==> src/rtl/seg_pkg.sv <==
// Shared definitions for the multiplexed seven-segment scan driver.
//   scan_state_e : scan FSM states
//   NUM_DIGITS   : number of multiplexed digits
//   DIG_*        : digit-index constants, in anode order
//   SEG_OFF      : all segment cathodes off (active-low)
//   AN_OFF       : all digit anodes off (active-low)
//   an_select()  : active-low one-cold anode vector for a digit index
package seg_pkg;

    typedef enum logic [1:0] {
        S_LOAD,
        S_ON,
        S_BLANK
    } scan_state_e;

    localparam int unsigned NUM_DIGITS = 6;

    localparam logic [2:0] DIG_HRL_M = 3'd0;
    localparam logic [2:0] DIG_HRL_L = 3'd1;
    localparam logic [2:0] DIG_MIN_M = 3'd2;
    localparam logic [2:0] DIG_MIN_L = 3'd3;
    localparam logic [2:0] DIG_SEC_M = 3'd4;
    localparam logic [2:0] DIG_SEC_L = 3'd5;

    localparam logic [6:0] SEG_OFF = 7'h7F;
    localparam logic [5:0] AN_OFF  = 6'h3F;

    function automatic logic [5:0] an_select(input logic [2:0] digit);
        logic [5:0] one_hot;
        one_hot = 6'b000001 << digit;
        return ~one_hot;
    endfunction

endpackage

==> src/rtl/scan_timer.sv <==
// Loadable down-counter shared by the on and blank phases of the scan FSM.
//   clk      : system clock
//   rst      : synchronous active-high reset (count to 0)
//   clear    : synchronous clear (count to 0), priority over load
//   load     : load load_val this cycle
//   load_val : value to load; phase lasts load_val+1 cycles
//   done     : count is zero (last cycle of the current phase)
module scan_timer #(
    parameter int unsigned WIDTH = 10
) (
    input  logic             clk,
    input  logic             rst,
    input  logic             clear,
    input  logic             load,
    input  logic [WIDTH-1:0] load_val,
    output logic             done
);

    logic [WIDTH-1:0] count_q;

    always_ff @(posedge clk) begin
        if (rst || clear) begin
            count_q <= '0;
        end else if (load) begin
            count_q <= load_val;
        end else if (count_q != '0) begin
            count_q <= count_q - 1'b1;
        end
    end

    assign done = (count_q == '0);

endmodule

==> src/rtl/seg_scan_driver.sv <==
// Six-digit multiplexed seven-segment scan driver with blinking colon.
// Each frame: one load cycle that snapshots all digit inputs, then for each
// digit DWELL on-cycles followed by BLANK all-off cycles.
//   clk, rst          : clock, synchronous active-high reset
//   en                : scan enable; low blanks the display and restarts
//   HRL_M .. SEC_L    : digit patterns, bit0..bit6 = segments a..g, 1 = lit
//   an                : digit anodes, active-low, an[0] = HRL_M
//   seg               : segment cathodes, active-low
//   dp                : colon / decimal point, active-low
module seg_scan_driver
    import seg_pkg::*;
#(
    parameter int unsigned DWELL        = 1000,
    parameter int unsigned BLANK        = 50,
    parameter int unsigned BLINK_FRAMES = 64
) (
    input  logic       clk,
    input  logic       rst,
    input  logic       en,
    input  logic [6:0] HRL_M,
    input  logic [6:0] HRL_L,
    input  logic [6:0] MIN_M,
    input  logic [6:0] MIN_L,
    input  logic [6:0] SEC_M,
    input  logic [6:0] SEC_L,
    output logic [5:0] an,
    output logic [6:0] seg,
    output logic       dp
);

    localparam int unsigned MAX_CNT  = (DWELL > BLANK) ? DWELL : BLANK;
    localparam int unsigned TW       = $clog2(MAX_CNT + 1);
    localparam int unsigned FW       = $clog2((BLINK_FRAMES > 1) ? BLINK_FRAMES : 2);
    localparam bit          HasBlank = (BLANK != 0);

    localparam logic [TW-1:0] DWELL_LD   = TW'(DWELL - 1);
    localparam logic [TW-1:0] BLANK_LD   = TW'((BLANK == 0) ? 0 : BLANK - 1);
    localparam logic [FW-1:0] FRAME_LAST = FW'(BLINK_FRAMES - 1);

    scan_state_e                   state_q;
    logic [2:0]                    digit_q;
    logic [FW-1:0]                 frame_q;
    logic                          colon_on_q;
    // Colon value captured with the digit snapshot so a frame never changes
    // its colon state part way through.
    logic                          colon_shadow_q;
    logic [NUM_DIGITS-1:0][6:0]    shadow_q;

    logic          tmr_load;
    logic [TW-1:0] tmr_val;
    logic          tmr_done;

    // Timer reloads whenever the FSM enters an on or blank phase.
    always_comb begin
        tmr_load = 1'b0;
        tmr_val  = DWELL_LD;
        unique case (state_q)
            S_LOAD: tmr_load = 1'b1;
            S_ON: begin
                if (tmr_done) begin
                    if (HasBlank) begin
                        tmr_load = 1'b1;
                        tmr_val  = BLANK_LD;
                    end else if (digit_q != DIG_SEC_L) begin
                        tmr_load = 1'b1;
                    end
                end
            end
            S_BLANK: begin
                if (tmr_done && digit_q != DIG_SEC_L) begin
                    tmr_load = 1'b1;
                end
            end
            default: tmr_load = 1'b0;
        endcase
    end

    scan_timer #(
        .WIDTH (TW)
    ) u_scan_timer (
        .clk      (clk),
        .rst      (rst),
        .clear    (~en),
        .load     (tmr_load),
        .load_val (tmr_val),
        .done     (tmr_done)
    );

    always_ff @(posedge clk) begin
        if (rst) begin
            state_q        <= S_LOAD;
            digit_q        <= '0;
            frame_q        <= '0;
            colon_on_q     <= 1'b1;
            colon_shadow_q <= 1'b1;
            shadow_q       <= '0;
            an             <= AN_OFF;
            seg            <= SEG_OFF;
            dp             <= 1'b1;
        end else if (!en) begin
            // Colon phase and shadow registers are left untouched.
            state_q <= S_LOAD;
            digit_q <= '0;
            frame_q <= '0;
            an      <= AN_OFF;
            seg     <= SEG_OFF;
            dp      <= 1'b1;
        end else begin
            // Outputs reflect the current state, giving one cycle of latency.
            an  <= AN_OFF;
            seg <= SEG_OFF;
            dp  <= 1'b1;
            if (state_q == S_ON) begin
                an  <= an_select(digit_q);
                seg <= ~shadow_q[digit_q];
                dp  <= ~(colon_shadow_q && (digit_q == DIG_HRL_L || digit_q == DIG_MIN_L));
            end

            unique case (state_q)
                S_LOAD: begin
                    shadow_q       <= {SEC_L, SEC_M, MIN_L, MIN_M, HRL_L, HRL_M};
                    colon_shadow_q <= colon_on_q;
                    digit_q        <= '0;
                    if (frame_q == FRAME_LAST) begin
                        frame_q    <= '0;
                        colon_on_q <= ~colon_on_q;
                    end else begin
                        frame_q <= frame_q + 1'b1;
                    end
                    state_q <= S_ON;
                end
                S_ON: begin
                    if (tmr_done) begin
                        if (HasBlank) begin
                            state_q <= S_BLANK;
                        end else if (digit_q == DIG_SEC_L) begin
                            state_q <= S_LOAD;
                        end else begin
                            digit_q <= digit_q + 1'b1;
                        end
                    end
                end
                S_BLANK: begin
                    if (tmr_done) begin
                        if (digit_q == DIG_SEC_L) begin
                            state_q <= S_LOAD;
                        end else begin
                            digit_q <= digit_q + 1'b1;
                            state_q <= S_ON;
                        end
                    end
                end
                default: state_q <= S_LOAD;
            endcase
        end
    end

endmodule

==> config.mk <==
export PLATFORM = asap7
export DESIGN_NAME = seg_scan_driver
export DESIGN_NICKNAME = d
export VERILOG_FILES = /design/src/rtl/seg_pkg.sv /design/src/rtl/scan_timer.sv /design/src/rtl/seg_scan_driver.sv
export SDC_FILE = /design/constraint.sdc
export NUM_CORES = 1
export LEC_CHECK = 0
export BUFFER_PORTS_ARGS = -buffer_cell BUFx2_ASAP7_75t_R
export CORE_MARGIN = 2
export CORE_UTILIZATION = 45
export CORNER = BC
export DETAILED_ROUTE_END_ITERATION = 7
export GPL_ROUTABILITY_DRIVEN = 0
export GPL_TIMING_DRIVEN = 0
export PLACE_DENSITY_LB_ADDON = 0.15
export SLEW_MARGIN = 20
export SYNTH_ARGS = -nofsm -noshare
export SYNTH_HDL_FRONTEND = slang
export SYNTH_SLANG_ARGS = --single-unit
==> constraint.sdc <==
# times in ps, capacitances in fF
create_clock -name clk -period 315 [get_ports clk]
set_input_delay 31.5 -clock clk [delete_from_list [all_inputs] [get_ports clk]]
set_output_delay 31.5 -clock clk [all_outputs]
set_load 2 [all_outputs]
# After elaboration in Yosys (flattened, before gate mapping)
# Cells that the tools add are included.
[totals] ff_bits=79 latchBits=0 ram_bits=0 mem_bits_ro=0 inputBits=45 out_inout_bits=14 word_cells=68 mem_count=0
[classes] add_sub_neg=3 mul=0 div=0 order_cmp=1 n_eq_ne=10 shifts=1 mux=17 bitwise=6 reduce_logical=15
[op_table] cell="2-to-1 mux 10 bit" count=4
[op_table] cell="binary-select mux 7 bit (select 3 bit)" count=1
[op_table] cell="zero test 10 bit" count=1
[op_table] cell="nonzero test 10 bit" count=1
[op_table] cell="subtractor 10 x 1 -> 10 bit, second input constant" count=1
[op_table] cell="2-to-1 mux 7 bit" count=1
[op_table] cell="NOT 7 bit" count=1
[op_table] cell="adder 6 x 1 -> 6 bit, second input constant" count=1
[op_table] cell="equality test 6 bit, second input constant" count=1
[op_table] cell="2-to-1 mux 3 bit" count=2
[op_table] cell="2-to-1 mux 6 bit" count=1
[op_table] cell="!= test 2 bit, second input constant" count=3
[op_table] cell="NOT 6 bit" count=1
[op_table] cell="one-hot mux 2 bit (3 select lines)" count=1
[op_table] cell="one-hot mux 3 bit (2 select lines)" count=1
[op_table] cell="AND reduction 3 bit" count=2
[op_table] cell="<< shifter 1 x 3 -> 6 bit, first input constant" count=1
[op_table] cell="< comparator 3 x 4 -> 1 bit, second input constant" count=1
[op_table] cell="2-to-1 mux 2 bit" count=2
[op_table] cell="NOT 1 bit" count=4
[op_table] cell="AND reduction 2 bit" count=2
[op_table] cell="nonzero test 2 bit" count=2
[op_table] cell="adder 3 x 1 -> 3 bit, second input constant" count=1
[op_table] cell="equality test 3 x 1 -> 1 bit, second input constant" count=1
[op_table] cell="other kinds (12)" count=16

# Depth between registers and ports, before layout
# Gate-level depths: netlist of the first run.
[logic_depth] ltp_word=5 ltp_mapped=6

# Modules after synthesis
# Synthesis of the first run repeated with hierarchy kept, for this count alone.
[unflattened] hier_cells=391 hier_area_um2=52.678
[by_module_without_submodules] module="seg_scan_driver" instances=1 cells_per_inst=343 area_per_inst_um2=45.256 seq_area_each_um2=20.120
[by_module_without_submodules] module="scan_timer" instances=1 cells_per_inst=48 area_per_inst_um2=7.421 seq_area_each_um2=2.916

# Least setup slack after synthesis of the first run
# OpenSTA, ideal clock, no wires.
[synth_path] path_type="reg-to-reg" from="reg u_scan_timer.count_q[2]" to="reg u_scan_timer.count_q[7]" setup_ps=15.2 t_arrival_ps=153.8 setup_slack_ps=146.0 path_stages_with_launch=5 path_buffers=0 period_less_slack_ps=169.0 path_cell_list="DFFHQNx1 AND4x2 AND2x2 AO21x2 OA211x2"
[synth_between] elab_chain_cells=5
[synth_rtl] element="start: declaration" line_no="scan_timer.sv:19" rtl="logic [WIDTH-1:0] count_q;"
[synth_rtl] element="start signal: assignment" line_no="scan_timer.sv:25" rtl="count_q <= load_val;"
[synth_rtl] element="start signal: assignment" line_no="scan_timer.sv:27" rtl="count_q <= count_q - 1'b1;"
[synth_rtl] element="branches (longest 5 deep; another with subtractor 10 x 1 -> 10 bit)"
# Parallel ways; which one is timed is not known. The select of a mux whose other input is x is not followed.
# A chain may end at the register's enable or synchronous reset.

# Final worst setup path of the first run
[layout_path] from="reg digit_q[1]" to="reg seg[1]"
[layout_between] elab_chain_cells=3
[layout_rtl] element="start: declaration" line_no="seg_scan_driver.sv:41" rtl="logic [2:0] digit_q;"
[layout_rtl] element="start signal: assignment" line_no="seg_scan_driver.sv:139" rtl="digit_q <= digit_q + 1'b1;"
[layout_rtl] element="start signal: assignment" line_no="seg_scan_driver.sv:148" rtl="digit_q <= digit_q + 1'b1;"
[layout_rtl] element="binary-select mux 7 bit (select 3 bit)" line_no="seg_scan_driver.sv:115" rtl="seg <= ~shadow_q[digit_q];"
[layout_rtl] element="2-to-1 mux 7 bit (not written as such)" line_no="seg_scan_driver.sv:115"
[layout_rtl] element="NOT 7 bit" line_no="seg_scan_driver.sv:115"
[layout_rtl] element="end signal: assignment" line_no="seg_scan_driver.sv:115"
[layout_rtl] element="end: declaration" line_no="seg_scan_driver.sv:27" rtl="output logic [6:0] seg,"
# Every way passes these cells. The select of a mux whose other input is x is not followed.

==> results.cfg, run 1 <==
[clocking]
cts_hold_buf = 35
path_clk_slew_ps = 21
cts_tree = built
ctsResizeCount = 0
cts_root_buf = BUFx4
clock_latency_ps = 49
cts_setup_buffers = 0
clock_sinks = 79
cts_buffer_depth = 2
cts_max_level = 3
numCtsBuffers = 9

[routing]
vias = 4039
dr.first_iter.drc_count = 84
wl_um = 1180
dr.pass1.iters = 4
via_per_inst = 6.72
route.detailed.drc = 0
routedWlPerCell_um = 1.97
drt.antenna.violating_nets = 0

[yosys]
synth_seq_area_share = 0.426
synth_ff_type = DFFHQNx1
synth_nets = 449
yosys-top-cells-area = DFFHQNx1 (43%), OA211x2 (13%), NAND2x1 (7.9%), AO21x1 (4.4%), OA21x2 (4.2%)
synth_seq_cells = 79
synthArstFlopShare = 0
synth.distinct_cells = 35
synth.top_cell.area_share = 0.426
syn_avg_cell_area_um2 = 0.134
syn_area_um2 = 54.1
synth_top_area_cell = DFFHQNx1
yosys_warnings = 1
syn_inst = 404

[power]
switchingPower_mw = 0.236
p_sw_frac = 0.266
power_density_nw_per_um2 = 13400
leakagePower_nw = 41.9
ir_drop_mv = 9.75
comb_power_share = 0.170
clkPwrFrac = 0.361
p_seq_frac = 0.469
p_int_mw = 0.650

[global_routing]
grt_pass1_wl_um = 1870
grt_use_total = 0.0637
grt_overflow = 0
grt_pass1_vias = 3641
grt_max_degree = 16

[floorplan]
die-area_um2 = 224
fp.dieH_um = 15.0
ios = 59
die_w_um = 15.0
core_um2 = 118
rows = 40
initial_core_util = 0.459

[flow_run]
maxCapViolations = 0

[final_layout]
fill_cells = 619
drive_gt1_frac = 0.518
seq_area_um2 = 23.0
nets = 561
multiInputGateArea_um2 = 26.7
n_antenna_cell = 0
area_delta_synth_final_pct = 22.2

[sta]
min_period_ps = 177
timing.hold.ws_ps = 5.43
fin_ws_ps = 138
finalHoldViolCount = 0
setup_viol = 0
fin_setup_tns_ps = 0
slew_headroom = 0.827
clock_skew_ps = 3.55
fin_crit_sh = 0.562
slew_violations = 0
worst_pin_slew_ps = 55.3
rsz0062_at_grt = no
fmaxAchievable_mhz = 5650

[hold_path]
hold_class = in2reg

[setup_path]
cp.required_ps = 355
path_max_fanout = 10
worstSetupPathType = reg2reg
cp.arrival_ps = 217
start_kind = flip-flop
setup.worst_path.end_class = flip-flop

[status]
status = finished, final reports clean

[placed_design]
dp_hpwl_um = 861
io_buffer_count = 58
place_ws_ps = 136
==> cell families after synthesis <==
kind of cell / count (synthesis) / share of synthesized area
compound gates: 137 / 0.288
xor+xnor: 5 / 0.0148
simple gates: 109 / 0.190
buf+inv: 74 / 0.0812
flops: 79 / 0.426
==> critical path, stage by stage, from the launching register on <==
cell,delay [ps]
DFFHQNx1,49
BUFx2,32
BUFx2,31
OA211x2,32
OAI21x1,9
AO21x1,14
==> per-layer routing <==
layer | wire length, µm | vias up | part of all wire | track usage
M1 | - | 1633 | - | -
M6 | 0 | 0 | 0 | 0
M7 | 0 | - | 0 | 0
M4 | 106 | 35 | 0.090 | 0.0239
M2 | 517 | 2169 | 0.44 | 0.155
M3 | 513 | 202 | 0.43 | 0.108
M5 | 44 | 0 | 0.037 | 0.0276
==> power groups by stage <==
stage / registers (mW) / clock network (mW) / logic [mW]
floorplan: 0.428 / 0 / 0.114
global placement: 0.430 / 0 / 0.137
detailed placement: 0.430 / 0 / 0.138
CTS: 0.415 / 0.324 / 0.148
global route: 0.416 / 0.334 / 0.158
finish: 0.415 / 0.320 / 0.151
==> final cells by class <==
class	instances	area share
sequential	79	0.349
buffer	32	0.0384
inverter	42	0.0280
clock buffer	11	0.0271
clock inverter	5	0.00772
tap	80	0.0353
timing repair buffer	101	0.111
multi-input combinational	251	0.403
==> synth_stat cells (4+ instances only) <==
master     n
AND4x1     8
AOI21x1    5
XNOR2x2    4
OR3x1      6
BUFx3      6
NAND2x1   49
DFFHQNx1  79
BUFx2     24
AND3x1    13
AND2x2    14
INVx1     41
OA21x2    22
OA211x2   61
OR2x2      6
OAI21x1   11
AO21x1    27
==> flip-flops by register name (all words and copies together) (netlist names) <==
name                  cells
shadow_q                 42
u_scan_timer.count_q     10
seg                       7
an                        6
frame_q                   6
digit_q                   3
state_q                   2
colon_on_q                1
colon_shadow_q            1
dp                        1
==> stage by stage <==
stage                     total power, mW  area [µm²]  utilization  std cells
after floorplan                     0.542        54.1            -        404
after global routing                0.908        66.1        0.561        601
final                               0.886        66.1        0.561        601
after detailed placement            0.568        60.6        0.515        542
after global placement              0.567        60.6        0.515        542
after CTS                           0.887        65.5        0.556        593
==> layout by cell type, fill, tap and decap left out, types with 2 or more instances in the layout <==
master    count
AND4x1        8
OR2x2         6
OAI21x1      11
AOI21x1       5
XNOR2x2       4
OA21x2       22
NOR2x1        2
AND3x1       13
NAND3x1       2
OA31x2        3
AND5x1        3
AND2x2       14
INVx1        41
BUFx2       125
INVx3         2
OR3x1         6
BUFx4         9
NAND2x1      49
OA222x2       3
BUFx24        2
AOI211x1      2
OA211x2      61
BUFx3         6
AO21x1       27
DFFHQNx1     79
==> final timing paths <==
kind | startpoint | end | slack, ps | depth (start not counted)
worst min register to register | colon_shadow_q$_SDFFE_PP1P_ | dp$_SDFF_PP1_ | 42 | 1
worst min-delay path | rst | colon_on_q$_SDFFE_PP1P_ | 5 | 3
worst max register to register | digit_q[1]$_SDFFE_PP0P_ | seg[1]$_SDFF_PP1_ | 138 | 5
worst max-delay path | digit_q[1]$_SDFFE_PP0P_ | seg[1]$_SDFF_PP1_ | 138 | 5
(Power assumes the default switching activity.)
==> run 2, diff against run 1 <==
==> constraint.sdc (replaced) <==
# times in ps, capacitances in fF
create_clock -name clk -period 150 [get_ports clk]
set_input_delay 15 -clock clk [delete_from_list [all_inputs] [get_ports clk]]
set_output_delay 15 -clock clk [all_outputs]
set_load 2 [all_outputs]
==> results.cfg, run 2 (synthesis gave the netlist of run 1 again) <==
[setup_path]
path_max_fanout = 6
setup.worst_path.end_class = flip-flop
worstSetupPathType = reg2reg
cp.required_ps = 198
path_depth = 6
r2r-start = u_scan_timer.count_q[8]$_SDFFE_PP0P_
cp.arrival_ps = 213
worstSetupStartpoint = u_scan_timer.count_q[8]$_SDFFE_PP0P_
critPathBufInv = 2
critPathTopFamily = compound AO/OA/AOI/OAI gates
reg2reg_depth = 6
critPathMostFrequentCell = BUFx3
start_kind = flip-flop
critical_path.max_stage_delay_ps = 38
critPathSlowestCell = DFFHQNx1
crit_chain = BUFx3 > NAND2x1 > OR5x1 > BUFx3 > OA21x2 > OA211x2

[global_routing]
grt_pass1_vias = 4077
grt_max_degree = 14
grt_use_total = 0.0679
grt_overflow = 0
grt_pass1_wl_um = 2010

[final_layout]
drive_gt1_frac = 0.619
area_delta_synth_final_pct = 40.4
largest_reg_flops = 42
reg.largest.list = shadow_q x42, u_scan_timer.count_q x10, seg x7
regMostFlops = shadow_q
final_common_cell = BUFx2
final_cell_mix = BUFx2 (157), DFFHQNx1 (73), OA211x2 (61), NAND2x1 (46)
n_antenna_cell = 0
stdcell_count = 691
seq_area_um2 = 23.1
nets = 651
fill_cells = 605
multiInputGateArea_um2 = 27.8
stdcell_area_um2 = 75.9

[routing]
routedWlPerCell_um = 1.91
wl_um = 1320
dr.pass1.iters = 3
drt.antenna.violating_nets = 0
dr.first_iter.drc_count = 76
via_per_inst = 6.48
route.detailed.drc = 0
vias = 4477

[sta]
timing.hold.ws_ps = 2.66
worst_pin_slew_ps = 50.4
slew_violations = 0
fin_crit_sh = 1.10
finalHoldViolCount = 0
slew_headroom = 0.843
min_period_ps = 165
fin_ws_ps = -15.2
fmaxAchievable_mhz = 6050
rsz0062_at_grt = yes
clock_skew_ps = 3.38
setup_viol = 63

[clocking]
path_clk_slew_ps = 19
numCtsBuffers = 9
clock_sinks = 79
cts_tree = built
cts_buffer_depth = 2
clock_latency_ps = 49
cts_max_level = 3
cts_root_buf = BUFx4

[power]
leakagePower_nw = 53.0
power_density_nw_per_um2 = 24700
ir_drop_mv = 20.6
finalPower_mw = 1.87

[floorplan]
die_w_um = 15.0
die-area_um2 = 224
ios = 59
core_um2 = 118
initial_core_util = 0.459
rows = 40
fp.dieH_um = 15.0

[flow_run]
maxCapViolations = 0

[status]
violations = negative setup slack
status = finished, violations left

[hold_path]
min_path_cells = 4
hp-start = rst
hold_class = in2reg

[placed_design]
io_buffer_count = 58
place_area_um2 = 61.1
placedCellCount = 542
dp_hpwl_um = 856
place_ws_ps = -22.3
run 2: timing repair:
item                                    4_1_cts  5_1_grt
setup buffers                                23       17
hold buffers                                 86        0
pin swaps                                    18        7
gates cloned                                  6        1
resized for setup                            44       11
endpoints found under the setup margin       64       71
endpoints found under the hold margin        43        0
run 2: final cells by class:
class / count / share of cell area
plain buffers: 32 / 0.0484
clock inverters: 3 / 0.00365
repair buffers: 190 / 0.201
multi-input cells: 252 / 0.366
clock buffers: 13 / 0.0213
well taps: 80 / 0.0307
inverters: 42 / 0.0250
flip-flops and latches: 79 / 0.304
run 2: metrics by stage:
step	setup TNS [ps]	util
3_5_place_dp	-692	0.519
6_report	-563	0.645
5_1_grt	-796	0.645
4_1_cts	-292	0.625
3_3_place_gp	-685	0.519
2_1_floorplan	-148	-
run 2: worst paths after layout:
path / end / slack, ps
max: u_scan_timer.count_q[7]$_SDFFE_PP0P_ / -15
max reg2reg: u_scan_timer.count_q[7]$_SDFFE_PP0P_ / -15
min reg2reg: dp$_SDFF_PP1_ / 44
min: colon_on_q$_SDFFE_PP1P_ / 3
run 2: worst reg2reg max path, stage by stage (launching register included):
cell and delay, ps:
DFFHQNx1 38, BUFx3 18, NAND2x1 9, OR5x1 36, BUFx3 18, OA21x2 21, OA211x2 26
run 2: report_power, final:
| part | leakage (nW) | switching [mW] | internal (mW) |
|---|---|---|---|
| clock | 1.53 | 0.300 | 0.279 |
| sequential | 12.4 | 0.0332 | 0.841 |
| combinational | 39.0 | 0.165 | 0.254 |
| total | 53.0 | 0.499 | 1.37 |
run 2: per-layer routing:
metal / share of wire / routed length, µm / track usage
M4: 0.087 / 115 / 0.0183
M5: 0.037 / 49 / 0.0276
M2: 0.43 / 573 / 0.169
M6: 0 / 0 / 0
M7: 0 / 0 / 0
M3: 0.44 / 580 / 0.119
==> run 3, diff against run 2 <==
--- a/config.mk
+++ b/config.mk
@@ -6,14 +6,16 @@
 export NUM_CORES = 1
 export LEC_CHECK = 0
 export BUFFER_PORTS_ARGS = -buffer_cell BUFx2_ASAP7_75t_R
+export CELL_PAD_IN_SITES_DETAIL_PLACEMENT = 0
+export CELL_PAD_IN_SITES_GLOBAL_PLACEMENT = 1
 export CORE_MARGIN = 2
-export CORE_UTILIZATION = 45
+export CORE_UTILIZATION = 41
 export CORNER = BC
 export DETAILED_ROUTE_END_ITERATION = 7
 export GPL_ROUTABILITY_DRIVEN = 0
 export GPL_TIMING_DRIVEN = 0
 export PLACE_DENSITY_LB_ADDON = 0.15
-export SLEW_MARGIN = 20
+export SLEW_MARGIN = 15
 export SYNTH_ARGS = -nofsm -noshare
 export SYNTH_HDL_FRONTEND = slang
 export SYNTH_SLANG_ARGS = --single-unit
==> results.cfg, run 3 (synthesis gave the netlist of run 1 again) <==
[power]
p_sw_frac = 0.248
p_int_mw = 1.50
switchingPower_mw = 0.493
ir_drop_mv = 8.27
p_seq_frac = 0.440
finalPower_mw = 1.99
comb_power_share = 0.209
leakagePower_nw = 53.3
power_density_nw_per_um2 = 26100
clkPwrFrac = 0.351

[sta]
fin_ws_ps = -12.9
worst_pin_slew_ps = 49.2
setup_viol = 50
timing.hold.ws_ps = 2.66
fin_crit_sh = 1.09
slew_headroom = 0.846
fmaxAchievable_mhz = 6140
min_period_ps = 163
fin_setup_tns_ps = -333
rsz0062_at_grt = yes
slew_violations = 0
finalHoldViolCount = 0
clock_skew_ps = 3.32

[setup_path]
setup.worst_path.end_class = flip-flop
worstSetupStartpoint = u_scan_timer.count_q[5]$_SDFFE_PP0P_
r2r-start = u_scan_timer.count_q[5]$_SDFFE_PP0P_
cp.arrival_ps = 213
critPathSlowestCell = DFFHQNx1
critPathTopFamily = compound AO/OA/AOI/OAI gates
cp.required_ps = 200
start_kind = flip-flop
critical_path.max_stage_delay_ps = 40
worstSetupPathType = reg2reg
path_max_fanout = 5
critPathBufInv = 2
crit_chain = BUFx6f > NAND3x1 > OR5x1 > BUFx3 > OA21x2 > OA211x2

[routing]
vias = 4391
dr.first_iter.drc_count = 79
route.detailed.drc = 0
routedWlPerCell_um = 1.92
dr.pass1.iters = 4
wl_um = 1330
drt.antenna.violating_nets = 0
via_per_inst = 6.35

[floorplan]
rows = 41
core_um2 = 126
die_w_um = 15.5
ios = 59
initial_core_util = 0.429
die-area_um2 = 240
fp.dieH_um = 15.5

[flow_run]
maxCapViolations = 0

[hold_path]
hold_class = in2reg
hp-start = rst

[final_layout]
final_core_util = 0.604
drive_gt1_frac = 0.626
nets = 649
regMostFlops = shadow_q
stdcell_area_um2 = 76.2
final_common_cell = BUFx2
reg.largest.list = shadow_q x42, u_scan_timer.count_q x10, seg x7
final_cell_mix = BUFx2 (157), DFFHQNx1 (73), OA211x2 (61), NAND2x1 (41)
stdcell_count = 691
largest_reg_flops = 42
n_antenna_cell = 0
area_delta_synth_final_pct = 41.0

[clocking]
cts_buffer_depth = 2
cts_tree = built
cts_root_buf = BUFx4
clock_sinks = 79
cts_max_level = 3
clock_latency_ps = 49
path_clk_slew_ps = 19
numCtsBuffers = 9

[placed_design]
place_ws_ps = -22.0
placedCellCount = 544
io_buffer_count = 58
place_area_um2 = 61.2
dp_hpwl_um = 878

[global_routing]
grt_max_degree = 14
grt_overflow = 0
grt_pass1_wl_um = 2020
grt_use_total = 0.0653
grt_pass1_vias = 3998

[status]
violations = negative setup slack
status = finished, violations left
[run 3: cell count changes in the layout (fill, tap and decap cells not counted), sizes merged]
cell  delta
INV      -2
[run 3: final cells by class]
type                       count  area [µm²]
buffer                        32        3.73
clock buffer                  15        2.29
clock inverter                 1       0.117
fill                         693        49.9
inverter                      42        1.91
multi-input combinational    252        27.9
sequential                    79        23.1
tap                           82        2.39
timing repair buffer         188        14.8
[run 3: power by group through the flow]
stage	Clock [mW]	Sequential, mW	Combinational (mW)
finish	0.699	0.875	0.416
global route	0.726	0.876	0.433
CTS	0.705	0.874	0.388
detailed placement	0	0.902	0.296
global placement	0	0.903	0.295
floorplan	0	0.899	0.244
[run 3: worst reg2reg max path, stage by stage (launching register included)]
cell,delay [ps]
DFFHQNx1,40
BUFx6f,15
NAND3x1,7
OR5x1,37
BUFx3,19
OA21x2,20
OA211x2,26
[run 3: final timing paths]
check	to	depth (start not counted)	slack [ps]
setup / recovery	u_scan_timer.count_q[7]$_SDFFE_PP0P_	6	-13
hold / removal	colon_on_q$_SDFFE_PP1P_	4	3
setup reg to reg	u_scan_timer.count_q[7]$_SDFFE_PP0P_	6	-13
hold reg to reg	colon_shadow_q$_SDFFE_PP1P_	2	44
[run 3: what timing repair did]
item	in CTS	in global routing
resized for setup	49	18
pin swaps	15	16
setup endpoints to repair	70	70
hold buffers	86	0
gates cloned	6	3
setup buffers	22	14
hold endpoints to repair	43	0
[run 3: metal layers]
metal | track usage | vias up | wire length [µm]
M4 | 0.0191 | 43 | 101
M7 | 0 | - | 0
M5 | 0.0283 | 2 | 50
M1 | - | 1809 | -
M2 | 0.159 | 2315 | 583
M3 | 0.115 | 222 | 589
M6 | 0 | 0 | 3
